`config.mk`:
```
export PLATFORM = ihp-sg13g2
export DESIGN_NAME = instr_fetch_unit
export DESIGN_NICKNAME = d
export VERILOG_FILES = /design/src/rtl/instr_fetch_unit.sv
export SDC_FILE = /design/constraint.sdc
export NUM_CORES = 1
export LEC_CHECK = 0
export BUFFER_PORTS_ARGS = -buffer_cell sg13g2_buf_2
export CAP_MARGIN = 20
export CORE_AREA = 18 18 192 195
export CTS_BUF_LIST = sg13g2_buf_8
export DETAILED_ROUTE_END_ITERATION = 8
export DIE_AREA = 0 0 210 213
export HOLD_SLACK_MARGIN = 0.06
export PLACE_DENSITY = 0.89
export SLEW_MARGIN = 20
export SYNTH_ARGS = -nofsm -noshare
export SYNTH_HDL_FRONTEND = slang
export SYNTH_SLANG_ARGS = --single-unit
```
`constraint.sdc`:
```
create_clock -name clk -period 1.7 [get_ports clk]
set_input_delay 0.255 -clock clk [delete_from_list [all_inputs] [get_ports clk]]
set_output_delay 0.255 -clock clk [all_outputs]
set_load 0.1 [all_outputs]
```
`src/rtl/instr_fetch_unit.sv`:
```
// Instruction fetch stage: PC, single-outstanding word reads, small instruction FIFO, redirect/flush.
// Optional performance counters are enabled by defining IFU_PERF_CNT_EN.
module instr_fetch_unit #(
    parameter int                ADDR_W     = 32,
    parameter logic [ADDR_W-1:0] RESET_PC   = {ADDR_W{1'b0}},
    parameter int                FIFO_DEPTH = 2
) (
    input  logic              clk,
    input  logic              rst,
    output logic              imem_req,
    output logic [ADDR_W-1:0] imem_addr,
    input  logic              imem_ack,
    input  logic [31:0]       imem_rdata,
    input  logic              redirect,
    input  logic [ADDR_W-1:0] redirect_pc,
    output logic              inst_valid,
    input  logic              inst_ready,
    output logic [31:0]       instruction,
    output logic [ADDR_W-1:0] inst_pc
`ifdef IFU_PERF_CNT_EN
    ,
    output logic [31:0]       perf_fetched,
    output logic [31:0]       perf_flushed
`endif
);

    localparam int                PTR_W   = (FIFO_DEPTH > 1) ? $clog2(FIFO_DEPTH) : 1;
    localparam int                CNT_W   = PTR_W + 1;
    localparam logic [CNT_W-1:0]  DEPTH_C = CNT_W'(FIFO_DEPTH);
    localparam logic [CNT_W-1:0]  CNT_ONE = CNT_W'(1);
    localparam logic [PTR_W-1:0]  PTR_ONE = PTR_W'(1);
    localparam logic [ADDR_W-1:0] PC_STEP = ADDR_W'(4);

    typedef enum logic [1:0] {
        ST_IDLE    = 2'd0,
        ST_REQ     = 2'd1,
        ST_DISCARD = 2'd2
    } state_t;

    state_t            state_r, state_s;
    logic [ADDR_W-1:0] pc_r, pc_s;
    logic              req_r, req_s;
    logic [ADDR_W-1:0] addr_r, addr_s;
    logic [CNT_W-1:0]  count_r, count_s;
    logic [PTR_W-1:0]  rd_ptr_r, wr_ptr_r;
    logic [31:0]       inst_mem_r [FIFO_DEPTH];
    logic [ADDR_W-1:0] pc_mem_r   [FIFO_DEPTH];
    logic              push_s;
    logic              pop_s;
    logic              inst_valid_s;
    logic [ADDR_W-1:0] redirect_pc_s;
    logic              unused_low_bits_s;

    // Redirect targets are word aligned; the low address bits carry no information.
    assign redirect_pc_s     = {redirect_pc[ADDR_W-1:2], 2'b00};
    assign unused_low_bits_s = ^redirect_pc[1:0];

    assign inst_valid_s = (count_r != {CNT_W{1'b0}});
    assign pop_s        = inst_valid_s && inst_ready;

    // Fetch FSM next state: request issue, ack handling and redirect priority.
    always_comb begin
        state_s = state_r;
        pc_s    = pc_r;
        req_s   = req_r;
        addr_s  = addr_r;
        push_s  = 1'b0;
        case (state_r)
            ST_IDLE: begin
                // The FIFO never holds a word without a reserved slot, so count alone gates issue.
                if (redirect) begin
                    pc_s = redirect_pc_s;
                end else if (count_r < DEPTH_C) begin
                    req_s   = 1'b1;
                    addr_s  = pc_r;
                    state_s = ST_REQ;
                end else begin
                    req_s = 1'b0;
                end
            end
            ST_REQ: begin
                if (redirect) begin
                    pc_s = redirect_pc_s;
                    if (imem_ack) begin
                        req_s   = 1'b0;
                        state_s = ST_IDLE;
                    end else begin
                        state_s = ST_DISCARD;
                    end
                end else if (imem_ack) begin
                    push_s  = 1'b1;
                    pc_s    = pc_r + PC_STEP;
                    req_s   = 1'b0;
                    state_s = ST_IDLE;
                end else begin
                    state_s = ST_REQ;
                end
            end
            ST_DISCARD: begin
                // The stale request stays on the bus untouched until memory answers it.
                if (redirect) begin
                    pc_s = redirect_pc_s;
                end else begin
                    pc_s = pc_r;
                end
                if (imem_ack) begin
                    req_s   = 1'b0;
                    state_s = ST_IDLE;
                end else begin
                    state_s = ST_DISCARD;
                end
            end
            default: begin
                req_s   = 1'b0;
                state_s = ST_IDLE;
            end
        endcase
    end

    // FIFO occupancy: flush wins over push and pop.
    always_comb begin
        count_s = count_r;
        if (redirect) begin
            count_s = {CNT_W{1'b0}};
        end else begin
            case ({push_s, pop_s})
                2'b10:   count_s = count_r + CNT_ONE;
                2'b01:   count_s = count_r - CNT_ONE;
                default: count_s = count_r;
            endcase
        end
    end

    // Fetch state, PC and memory request registers.
    always_ff @(posedge clk) begin
        if (rst) begin
            state_r <= ST_IDLE;
            pc_r    <= RESET_PC;
            req_r   <= 1'b0;
            addr_r  <= RESET_PC;
            count_r <= {CNT_W{1'b0}};
        end else begin
            state_r <= state_s;
            pc_r    <= pc_s;
            req_r   <= req_s;
            addr_r  <= addr_s;
            count_r <= count_s;
        end
    end

    // Instruction buffer storage and pointers.
    always_ff @(posedge clk) begin
        if (rst) begin
            rd_ptr_r <= {PTR_W{1'b0}};
            wr_ptr_r <= {PTR_W{1'b0}};
            for (int i = 0; i < FIFO_DEPTH; i++) begin
                inst_mem_r[i] <= 32'h0000_0000;
                pc_mem_r[i]   <= {ADDR_W{1'b0}};
            end
        end else if (redirect) begin
            rd_ptr_r <= {PTR_W{1'b0}};
            wr_ptr_r <= {PTR_W{1'b0}};
        end else begin
            if (push_s) begin
                inst_mem_r[wr_ptr_r] <= imem_rdata;
                pc_mem_r[wr_ptr_r]   <= pc_r;
                wr_ptr_r             <= wr_ptr_r + PTR_ONE;
            end else begin
                wr_ptr_r <= wr_ptr_r;
            end
            if (pop_s) begin
                rd_ptr_r <= rd_ptr_r + PTR_ONE;
            end else begin
                rd_ptr_r <= rd_ptr_r;
            end
        end
    end

    assign imem_req    = req_r;
    assign imem_addr   = addr_r;
    assign inst_valid  = inst_valid_s;
    assign instruction = inst_mem_r[rd_ptr_r];
    assign inst_pc     = pc_mem_r[rd_ptr_r];

`ifdef IFU_PERF_CNT_EN
    logic [31:0] perf_fetched_r;
    logic [31:0] perf_flushed_r;

    // Saturating counters of words accepted into the FIFO and of redirects.
    always_ff @(posedge clk) begin
        if (rst) begin
            perf_fetched_r <= 32'h0000_0000;
            perf_flushed_r <= 32'h0000_0000;
        end else begin
            if (push_s && (perf_fetched_r != 32'hFFFF_FFFF)) begin
                perf_fetched_r <= perf_fetched_r + 32'h0000_0001;
            end else begin
                perf_fetched_r <= perf_fetched_r;
            end
            if (redirect && (perf_flushed_r != 32'hFFFF_FFFF)) begin
                perf_flushed_r <= perf_flushed_r + 32'h0000_0001;
            end else begin
                perf_flushed_r <= perf_flushed_r;
            end
        end
    end

    assign perf_fetched = perf_fetched_r;
    assign perf_flushed = perf_flushed_r;
`endif

endmodule

```
==> results of run 1 <==
==> critical path, cell delays in order, from the launching register on <==
cell and delay (ps):
dfrbpq_1 270, buf_8 130, buf_2 120, buf_1 150
nand2_1 80, o21ai_1 50, buf_2 240
==> per-layer routing <==
| layer | GRT usage, % | wire [um] | vias to the layer above |
|---|---|---|---|
| Metal4 | 0.240 | 1960 | 7 |
| Metal2 | 28.7 | 19300 | 3923 |
| Metal3 | 17.3 | 16100 | 347 |
| Metal5 | 0 | 41 | - |
| Metal1 | - | - | 4454 |
==> cell type report <==
| class | instances | area, um^2 | share of cell area (%) |
|---|---|---|---|
| clock buffers | 49 | 1160 | 5.41 |
| repair buffers | 303 | 2640 | 12.4 |
| flip-flops and latches | 192 | 9410 | 44.0 |
| multi-input cells | 652 | 5960 | 27.9 |
| tie cells | 196 | 1420 | 6.66 |
| inverters | 140 | 762 | 3.57 |
==> cell usage after synthesis <==
cell type / instances
nand2_1: 215
dfrbpq_1: 192
o21ai_1: 154
inv_1: 140
a22oi_1: 67
a21oi_1: 62
buf_1: 54
buf_2: 46
nor2_1: 22
nor3_1: 22
nor4_1: 15
and3_1: 11
nand4_1: 11
a221oi_1: 9
and2_1: 9
buf_8: 9
buf_4: 7
mux2_1: 7
nand3_1: 7
a21o_1: 5
nor2b_1: 5
and4_1: 4
nand2b_1: 4
or4_1: 4
nor4_2: 3
or2_1: 3
or3_1: 3
xnor2_1: 3
nand3b_1: 2
nor2_2: 2
and4_2: 1
nor3_2: 1
tiehi: 1
tielo: 1
xor2_1: 1
==> registers in the layout, summed over array words and instances (netlist names), named ones only <==
name and cells:
pc_mem_r 60, wr_ptr_r 1, imem_addr 30, imem_req 1, rd_ptr_r 1, count_r 2
state_r 2, inst_mem_r 64, pc_r 30
==> cells by family (layout without fill, tap and decap cells) <==
kind of cell | Yosys count | after routing
and+or+nand+nor | 344 | 344
AOI/OAI and AO/OA | 297 | 297
buffers and inverters | 256 | 492
DFF | 192 | 192
muxes | 7 | 7
xor gates and xnor gates | 4 | 4
other | 2 | 196
==> what timing repair did <==
item / 4_1_cts / 5_1_grt
endpoints found under the setup margin: 0 / 17
setup buffers: 0 / 0
hold buffers: 0 / 0
hold endpoints to repair: 0 / 0
gates resized for setup: 0 / 12
==> stage by stage <==
stage          instances  worst slack, ps  utilization, %  hold WS (ps)  cell area, um^2
2_1_floorplan       1296              136               -           281            18700
3_3_place_gp        1483              171            66.6           287            20100
3_5_place_dp        1483              147            66.6           291            20100
4_1_cts             1532             47.3            70.5          94.4            21300
5_1_grt             1532             14.0            70.7          63.5            21400
6_report            1532              106            70.7           111            21400
==> power by group <==
group	internal (mW)	switching (mW)
Clock	2.11	1.25
Combinational	0.183	0.533
Sequential	6.25	0.0515
Total	8.54	1.84
==> path summary, 6_finish.rpt <==
check                              startpoint               end  slack (ps)  cells after the start
worst max-delay path                flip-flop    instruction[8]         110                      6
worst min-delay path            imem_rdata[9]  inst_mem_r[0][9]         110                      3
worst max register to register        pc_r[5]          pc_r[19]         190                      7
worst min register to register   imem_addr[6]      imem_addr[6]         300                      2
==> cell usage in the layout, fill, tap and decap left out, drive strengths merged, types with 3 or more instances in the layout <==
cell and instances:
tiehi 192, xnor2 3, a21oi 62, nor2 24, a21o 5, nand4 11, nor2b 5, buf 352
dfrbpq 192, or2 3, and4 5, inv 140, a221oi 9, mux2 7, o21ai 154, or4 4
nor3 23, or3 3, nand2b 4, and2 9, tielo 4, nand2 215, nand3 7, a22oi 67
and3 11, nor4 18
==> results.md, run 1 <==
- Status: finished with violations
- Violated checks: fanout limit
- Tot Pwr: ~10 mW
- Type of the worst min-delay path: primary input to flip-flop
- DPL Wire Length: 28900 um
- Clock skew: 14.0 ps
- GRT Total Usage: between 10 and 15%
- Root Driver: buf_8
- Area leader, netlist: dfrbpq_1
- Synthesis Warnings: 1
- Post-synthesis compound-gate area fraction: roughly 17%
- CTS buffer count: 49
- Arrival time worst endpoint: 1340 ps
- Ports: 167
- Die Y: 213 um
- Slew @ Worst Pin: roughly 330 ps
- CTS tree: built
- Global-route wire length before repair: 59200 um
- Initial core utilization: between 50% and 60%
- Die X: between 200 and 250 um
- Grt total ovfl: 0
- Ranking of synthesized cells by area: dfrbpq_1 (54%), nand2_1 (9.0%), o21ai_1 (8.1%), inv_1 (4.4%), a22oi_1 (4.2%)
- Port Buffers: 160
- Register area share after synthesis: 54.5%
- Fin crit share: 93.8%
- Wirelength per Cell: 24.4 um
- Post-synthesis mux area share: 0.736%
- Area delta synth->final: 23.7%
- Crit path time final: between 1500 and 2000 ps
- Die area: 0.0447 mm^2
- DRC: 0
- Layout Nets: 1603
- Post-synthesis cell type count: 35
- Number of synthesized register bits: 192
- Vias in the first global route: 8961
- Worst-Skew Late Latency: 310 ps
- Xor/xnor cell area share of the yosys netlist: 0.336%
- Share of Yosys cell area claimed by the top area cell type: 54.5%
- First-pass DRT Iterations: 5
- H-Tree Depth: 5
- Worst slew margin: 87.0%
- Pleak: between 600 and 700 nW
- Post-Syn Area per Cell: about 16 um^2
- GP Congestion: roughly 0.54
- Synth Cell Area: 0.0173 mm^2
- Fillers: 1387
- Crit path launch type: flip-flop
- Clock Pin Slew Worst Setup and Hold Paths: about 30 ps
- Max Cap Viol: 0
- Largest family of logic cells by synthesized area: simple AND/OR/NAND/NOR gates
- Rows: 46
- Syn Inst Count: between 1000 and 1500
- Fraction of the mapped netlist area in simple logic gates: between 10% and 20%
- Crit Path Max Fanout: 8
- Post-DRT Antenna Nets: 0
- Tap cells: 0
- Via/cell ratio: 5.70
- RSZ-0062 raised after global routing: false
- Fmax: 627 MHz
- Vias: between 8000 and 9000
- ANT cells: 0
- Core Box Area: 0.0302 mm^2
- WS Path Type: flip-flop to primary output
- Clock buffer depth: 3
- Initial antenna violation count: 0
- Largest net degree at the start of global routing: 17
- Slew Viols, Final: 0
- Final WL: 37400 um
- Setup TNS: 0 ps
- DRT iter0 DRCs: 592
- Max-fanout violation count: 1
- Final setup fails: 0
- Share of cells above drive strength 1: 15.9%
- CTS sink count: between 150 and 200
- CP endpoint kind: primary output
- PwrDens: approximately 490 mW/mm^2
- Worst EP required: 1440 ps
- Final Hold Fails: 0
- Maximum vdd ir drop: 8.74 mV
Power figures use the tool's default switching activity.
==> run 2: changes to the inputs <==
--- a/config.mk
+++ b/config.mk
@@ -12,7 +12,7 @@
 export DETAILED_ROUTE_END_ITERATION = 8
 export DIE_AREA = 0 0 210 213
 export HOLD_SLACK_MARGIN = 0.06
-export PLACE_DENSITY = 0.89
+export PLACE_DENSITY = 0.86
 export SLEW_MARGIN = 20
 export SYNTH_ARGS = -nofsm -noshare
 export SYNTH_HDL_FRONTEND = slang
==> run 2 against run 1 <==
Against the previous run:
- the flow still finishes with violations (fanout limit)
- clock-buffer cell count unchanged
- combinational power increased by 2%
- clock skew decreased by 7.3 ps
- largest power group unchanged
- highest routed layer unchanged
==> results.md, run 2 (synthesis results as in run 1) <==
- Area delta synth->final: 24.9% (was 23.7%)
- Regs by FF count: inst_mem_r (64), pc_mem_r (60) (unchanged)
- Slew @ Worst Pin: 379 ps (was 327 ps)
- Final setup fails: 0 (unchanged)
- Max reg flops: 64 (unchanged)
- Fin crit share: 95.8% (was 93.8%)
- Rows: 46 (unchanged)
- Root Driver: buf_8 (unchanged)
- Seq pwr share: 60.6% (was 60.7%)
- DRC: 0 (unchanged)
- Post-DRT Antenna Nets: 0 (unchanged)
- WS Path Type: flip-flop to primary output (unchanged)
- Core Box Area: 0.0302 mm^2 (unchanged)
- Worst setup margin: 70.9 ps (was 106 ps)
- Worst Setup EP: inst_pc[9] (was instruction[8])
- Area of the multi-input gates: 0.00596 mm^2 (unchanged)
- Power Internal: 8.56 mW (was 8.54 mW)
- Slew Viols, Final: 0 (unchanged)
- Clock Pin Slew Worst Setup and Hold Paths: 30 ps (about the same)
- Layout Nets: 1602 (was 1603)
- CP endpoint kind: primary output (unchanged)
- Setup Buffers After CTS: 0 (unchanged)
- CTS Hold Bufs: 0 (unchanged)
- CTS buffer count: 49 (unchanged)
- Violated checks: fanout limit (unchanged)
- Share of cells above drive strength 1: 16.6% (was 15.9%)
- GP Congestion: 0.529 (was 0.537)
- H-Tree Depth: 5 (unchanged)
- GRT Total Usage: 10.9% (was 11.2%)
- Worst-Skew Late Latency: 310 ps (about the same)
- Final core occ: 71.4% (was 70.7%)
- Crit Path Max Fanout: 8 (unchanged)
- Setup TNS: 0 ps (unchanged)
- Global-route wire length before repair: 57500 um (was 59200 um)
- CTS resizes: 0 (unchanged)
- Fillers: 1394 (was 1387)
- Worst slew margin: 84.9% (was 87.0%)
- Pleak: 670 nW (was 686 nW)
- Via/cell ratio: 5.67 (was 5.70)
- Die Y: 213 um (unchanged)
- Most frequent cells in the layout: nand2_1 (215), dfrbpq_1 (192), tiehi (192) (unchanged)
- Type of the worst min-delay path: primary input to flip-flop (unchanged)
- HP Start: imem_rdata[4] (was imem_rdata[9])
- Sw power: 1.83 mW (was 1.84 mW)
- Commonest non-fill, non-tap cell in the layout: nand2_1 (unchanged)
- Port Buffers: 160 (unchanged)
- ANT cells: 0 (unchanged)
- Worst Hold Depth: 3 (unchanged)
- Wirelength per Cell: 24.1 um (was 24.4 um)
- Final Hold Fails: 0 (unchanged)
- Max Cap Viol: 0 (unchanged)
- Sw frac: 17.6% (was 17.7%)
- First-pass DRT Iterations: 5 (unchanged)
- Arrival time worst endpoint: 1370 ps (was 1340 ps)
- CTS tree: built (unchanged)
- Tap cells: 0 (unchanged)
- Clock buffer depth: 3 (unchanged)
- Max-fanout violation count: 1 (unchanged)
- Vias: 8677 (was 8731)
- Crit path launch type: flip-flop (unchanged)
- Most flop-heavy register: inst_mem_r (unchanged)
- CTS sink count: 192 (unchanged)
- Final WL: 36800 um (was 37400 um)
- Ports: 167 (unchanged)
- Reg2Reg Setup Slack: 220 ps (was 190 ps)
- Vias in the first global route: 8726 (was 8961)
- DPL Wire Length: 28800 um (was 28900 um)
- Fmax: 614 MHz (was 627 MHz)
- Initial antenna violation count: 0 (unchanged)
- Dpl ws: 118 ps (was 147 ps)
- Logic gate share of total power: 7.1% (was 6.9%)
- R2R Path Start: pc_r[5] (unchanged)
- Maximum vdd ir drop: 9.67 mV (was 8.74 mV)
- Cell Area, Placed: 0.0203 mm^2 (was 0.0201 mm^2)
- Die X: 210 um (unchanged)
- Reg2reg end: pc_r[24] (was pc_r[19])
- Worst EP required: 1440 ps (about the same)
- Clock skew: 6.68 ps (was 14.0 ps)
- Final instance area: 0.0216 mm^2 (was 0.0214 mm^2)
- DRT iter0 DRCs: 541 (was 592)
- PwrDens: 482 mW/mm^2 (was 486 mW/mm^2)
- Die area: 0.0447 mm^2 (unchanged)
- Status: finished with violations (unchanged)
- Total area of sequential cells: 0.00941 mm^2 (unchanged)
- Worst R2R Path Depth: 7 (unchanged)
- Grt total ovfl: 0 (unchanged)
- Largest net degree at the start of global routing: 17 (unchanged)
- Part of the power in the clock network: 32.3% (was 32.4%)
- Crit path time final: 1630 ps (was 1590 ps)
- Initial core utilization: 57.2% (unchanged)
## run 2: cell types whose count changed in the layout (fill, tap and decap cells not counted)
cell and change:
buf_4 +11, buf_1 -11, buf_8 +10, buf_2 -11
## run 2: power groups by stage
stage	combinational, mW	sequential [mW]	clock [mW]
6_report	0.733	6.30	3.36
5_1_grt	0.790	6.30	3.57
4_1_cts	0.715	6.30	3.39
3_5_place_dp	0.710	6.35	0
3_3_place_gp	0.697	6.35	0
2_1_floorplan	0.441	6.41	0
## run 2: through the flow
stage	hold slack, ps	instances	power (mW)
detailed placement	291	1482	7.06
finish	111	1531	10.4
global route	75.0	1531	10.7
floorplan	281	1296	6.85
global placement	288	1481	7.05
CTS	90.4	1531	10.4
## run 2: critical path, cell delays in order, from the launching register on
cell and delay [ps]:
dfrbpq_1 200, buf_8 100, buf_1 150, buf_1 190, nand2_1 80, o21ai_1 70, buf_2 260
## run 2: area by class of cell
cell class / count / area share [%]
clock buffer: 49 / 5.36
inverter: 140 / 3.53
multi-input combinational: 652 / 27.6
sequential: 192 / 43.6
tie: 196 / 6.59
timing repair buffer: 302 / 13.3
## run 2: worst min path at each step
stage,to,slack (ps)
after floorplan,inst_mem_r[0][30],280
after global placement,imem_addr[15],290
after detailed placement,imem_addr[27],290
after CTS,inst_mem_r[0][4],90
after global routing,inst_mem_r[0][6],80
final,inst_mem_r[0][4],110
## run 2: per-layer routing
metal   GRT usage, %  up-vias  wire (um)
Metal5             0        -         10
Metal3          17.0      298      16100
Metal4        0.0300        2       1600
Metal1             -     4456          -
Metal2          28.2     3921      19100
==> run 3: changes to the inputs <==
--- a/config.mk
+++ b/config.mk
@@ -7,12 +7,13 @@
 export LEC_CHECK = 0
 export BUFFER_PORTS_ARGS = -buffer_cell sg13g2_buf_2
 export CAP_MARGIN = 20
-export CORE_AREA = 18 18 192 195
+export CORE_AREA = 18 18 202 205
 export CTS_BUF_LIST = sg13g2_buf_8
 export DETAILED_ROUTE_END_ITERATION = 8
-export DIE_AREA = 0 0 210 213
+export DIE_AREA = 0 0 220 223
 export HOLD_SLACK_MARGIN = 0.06
-export PLACE_DENSITY = 0.86
+export PLACE_DENSITY = 0.81
+export SKIP_CTS_REPAIR_TIMING = 1
 export SLEW_MARGIN = 20
 export SYNTH_ARGS = -nofsm -noshare
 export SYNTH_HDL_FRONTEND = slang
==> constraint.sdc (replaced) <==
create_clock -name clk -period 1.3 [get_ports clk]
set_input_delay 0.195 -clock clk [delete_from_list [all_inputs] [get_ports clk]]
set_output_delay 0.195 -clock clk [all_outputs]
set_load 0.1 [all_outputs]
==> run 3 against run 2 <==
Against the previous run:
- the flow finishes with violations (fanout limit, setup timing)
- combinational power is 60% higher
- critical path depth fell by 1
- sequential share of layout area down 5.7 points
- core utilization is 1.8 points higher
- cell area rose by 15%
- clock-buffer cell count is the same
- non-clock buffer count up 80
- die area up 9.7%
- register-to-register slack worse by 260 ps
- total power rose by 33%
- critical path type unchanged
- largest power group unchanged
==> results.md, run 3 (synthesis results as in run 1) <==
- Sw frac: 17.8% (was 17.6%)
- GRT Total Usage: 10.3% (was 10.9%)
- Fillers: 1426 (was 1394)
- Die X: 220 um (was 210 um)
- Pleak: 809 nW (was 670 nW)
- Die area: 0.0491 mm^2 (was 0.0447 mm^2)
- Regs by FF count: inst_mem_r (64), pc_mem_r (60) (unchanged)
- ANT cells: 0 (unchanged)
- DRC: 0 (unchanged)
- Worst EP required: 1110 ps (was 1440 ps)
- Placed Cells: 1518 (was 1482)
- First-pass DRT Iterations: 4 (was 5)
- H-Tree Depth: 5 (unchanged)
- Violated checks: fanout limit, setup timing (was fanout limit)
- Layout Nets: 1682 (was 1602)
- Dpl ws: -80.9 ps (was 118 ps)
- Maximum vdd ir drop: 55.6 mV (was 9.67 mV)
- Slew @ Worst Pin: 305 ps (was 379 ps)
- Sw power: 2.46 mW (was 1.83 mW)
- Type of the worst min-delay path: primary input to flip-flop (unchanged)
- Clock skew: 5.76 ps (was 6.68 ps)
- Die Y: 223 um (was 213 um)
- Ports: 167 (unchanged)
- Root Driver: buf_8 (unchanged)
- Initial antenna violation count: 0 (unchanged)
- Final core occ: 73.2% (was 71.4%)
- Arrival time worst endpoint: 1180 ps (was 1370 ps)
- CTS tree: built (unchanged)
- Slew Viols, Final: 0 (unchanged)
- RSZ-0062 raised after global routing: true
- Worst slew margin: 87.8% (was 84.9%)
- Core Box Area: 0.0340 mm^2 (was 0.0302 mm^2)
- Clock buffer depth: 3 (unchanged)
- Seq pwr share: 59.5% (was 60.6%)
- Vias in the first global route: 8724 (was 8726)
- Tot Pwr: 13.8 mW (was 10.4 mW)
- Final Hold Fails: 0 (unchanged)
- Post-DRT Antenna Nets: 0 (unchanged)
- Most frequent cells in the layout: nand2_1 (212), tiehi (192), dfrbpq_1 (189) (was nand2_1 (215), dfrbpq_1 (192), tiehi (192))
- Global-route wire length before repair: 58800 um (was 57500 um)
- Logic gate share of total power: 8.5% (was 7.1%)
- Crit path launch type: flip-flop (unchanged)
- PwrDens: 556 mW/mm^2 (was 482 mW/mm^2)
- DRT iter0 DRCs: 537 (was 541)
- Final Instance Count excl. Fillers: 1611 (was 1531)
- HP Start: imem_rdata[22] (was imem_rdata[4])
- Wirelength per Cell: 25.0 um (was 24.1 um)
- Max Used Layer: Metal5 (unchanged)
- Worst-Skew Late Latency: 310 ps (about the same)
- Metal4 wire len: 1770 um (was 1600 um)
- Part of the power in the clock network: 32.0% (was 32.3%)
- Cell Area, Placed: 0.0225 mm^2 (was 0.0203 mm^2)
- Port Buffers: 160 (unchanged)
- Max reg flops: 64 (unchanged)
- Metal3 wire length: 17300 um (was 16100 um)
- GP Congestion: 0.527 (was 0.529)
- Crit Path Max Fanout: 8 (unchanged)
- Commonest non-fill, non-tap cell in the layout: nand2_1 (unchanged)
- CP endpoint kind: primary output (unchanged)
- Metal2 Wirelength: 21200 um (was 19100 um)
- Vias: 9069 (was 8677)
- Via/cell ratio: 5.63 (was 5.67)
- Area delta synth->final: 43.9% (was 24.9%)
- DPL Wire Length: 29800 um (was 28800 um)
- Worst setup margin: -76.7 ps (was 70.9 ps)
- Tap cells: 0 (unchanged)
- Fin crit share: 106%
- Rows: 49 (was 46)
- Status: finished with violations (unchanged)
- Clock Pin Slew Worst Setup and Hold Paths: 30 ps (about the same)
- Initial core utilization: 50.8% (was 57.2%)
- Crit path time final: approximately 1400 ps
- Final setup fails: 40 (was 0)
- R2R Path Start: pc_r[2] (was pc_r[5])
- Final WL: 40300 um (was 36800 um)
- WS Path Type: flip-flop to primary output (unchanged)
- CTS buffer count: 49 (unchanged)
- Share of cells above drive strength 1: 19.6% (was 16.6%)
- Max Cap Viol: 0 (unchanged)
- Most flop-heavy register: inst_mem_r (unchanged)
- Grt total ovfl: 0 (unchanged)
- Final instance area: 0.0248 mm^2 (was 0.0216 mm^2)
- Max-fanout violation count: 1 (unchanged)
- CTS sink count: 192 (unchanged)
- Power Internal: 11.4 mW (was 8.56 mW)
- Fmax: just over 700 MHz
- Largest net degree at the start of global routing: 17 (unchanged)
[run 3: per-stage QoR]
step | hold WS [ps] | TNS [ps]
after floorplan | 254 | -2600
after global placement | 286 | -39.5
after detailed placement | 291 | -232
after CTS | 28.9 | -7320
after global routing | 72.4 | -6510
final | 85.5 | -1320
[run 3: final timing paths]
path / slack (ps) / end / depth (start not counted)
worst max register to register: -40 / pc_r[29] / 7
worst min register to register: 300 / imem_addr[4] / 2
worst min-delay path: 90 / inst_mem_r[0][22] / 3
worst max-delay path: -80 / instruction[11] / 5
[run 3: area by class of cell]
cell class,count,area [um^2],share of cell area (%)
Clock buffer,49,1160,4.65
Multi-Input combinational cell,652,6060,24.4
Sequential cell,192,9410,37.9
Tie cell,196,1420,5.73
Timing Repair Buffer,382,6040,24.3
Inverter,140,762,3.07
[run 3: routing by layer]
layer   track usage, %  vias to the layer above
Metal3            16.2                      318
Metal5               0                        -
Metal1               -                     4627
Metal2            25.9                     4122
Metal4           0.219                        2
[run 3: critical path, cell delays in order, from the launching register on]
cell and delay [ps]:
dfrbpq_2 240, buf_4 150, buf_2 130, nand2_1 90
o21ai_1 100, buf_8 160
[run 3: power by group through the flow]
stage                     registers [mW]  clock network, mW  logic [mW]
after floorplan                     8.39                  0       0.580
after global placement              8.28                  0        1.04
after detailed placement            8.29                  0        1.06
after CTS                           8.22               4.46        1.07
after global routing                8.23               4.69        1.25
final                               8.22               4.42        1.17
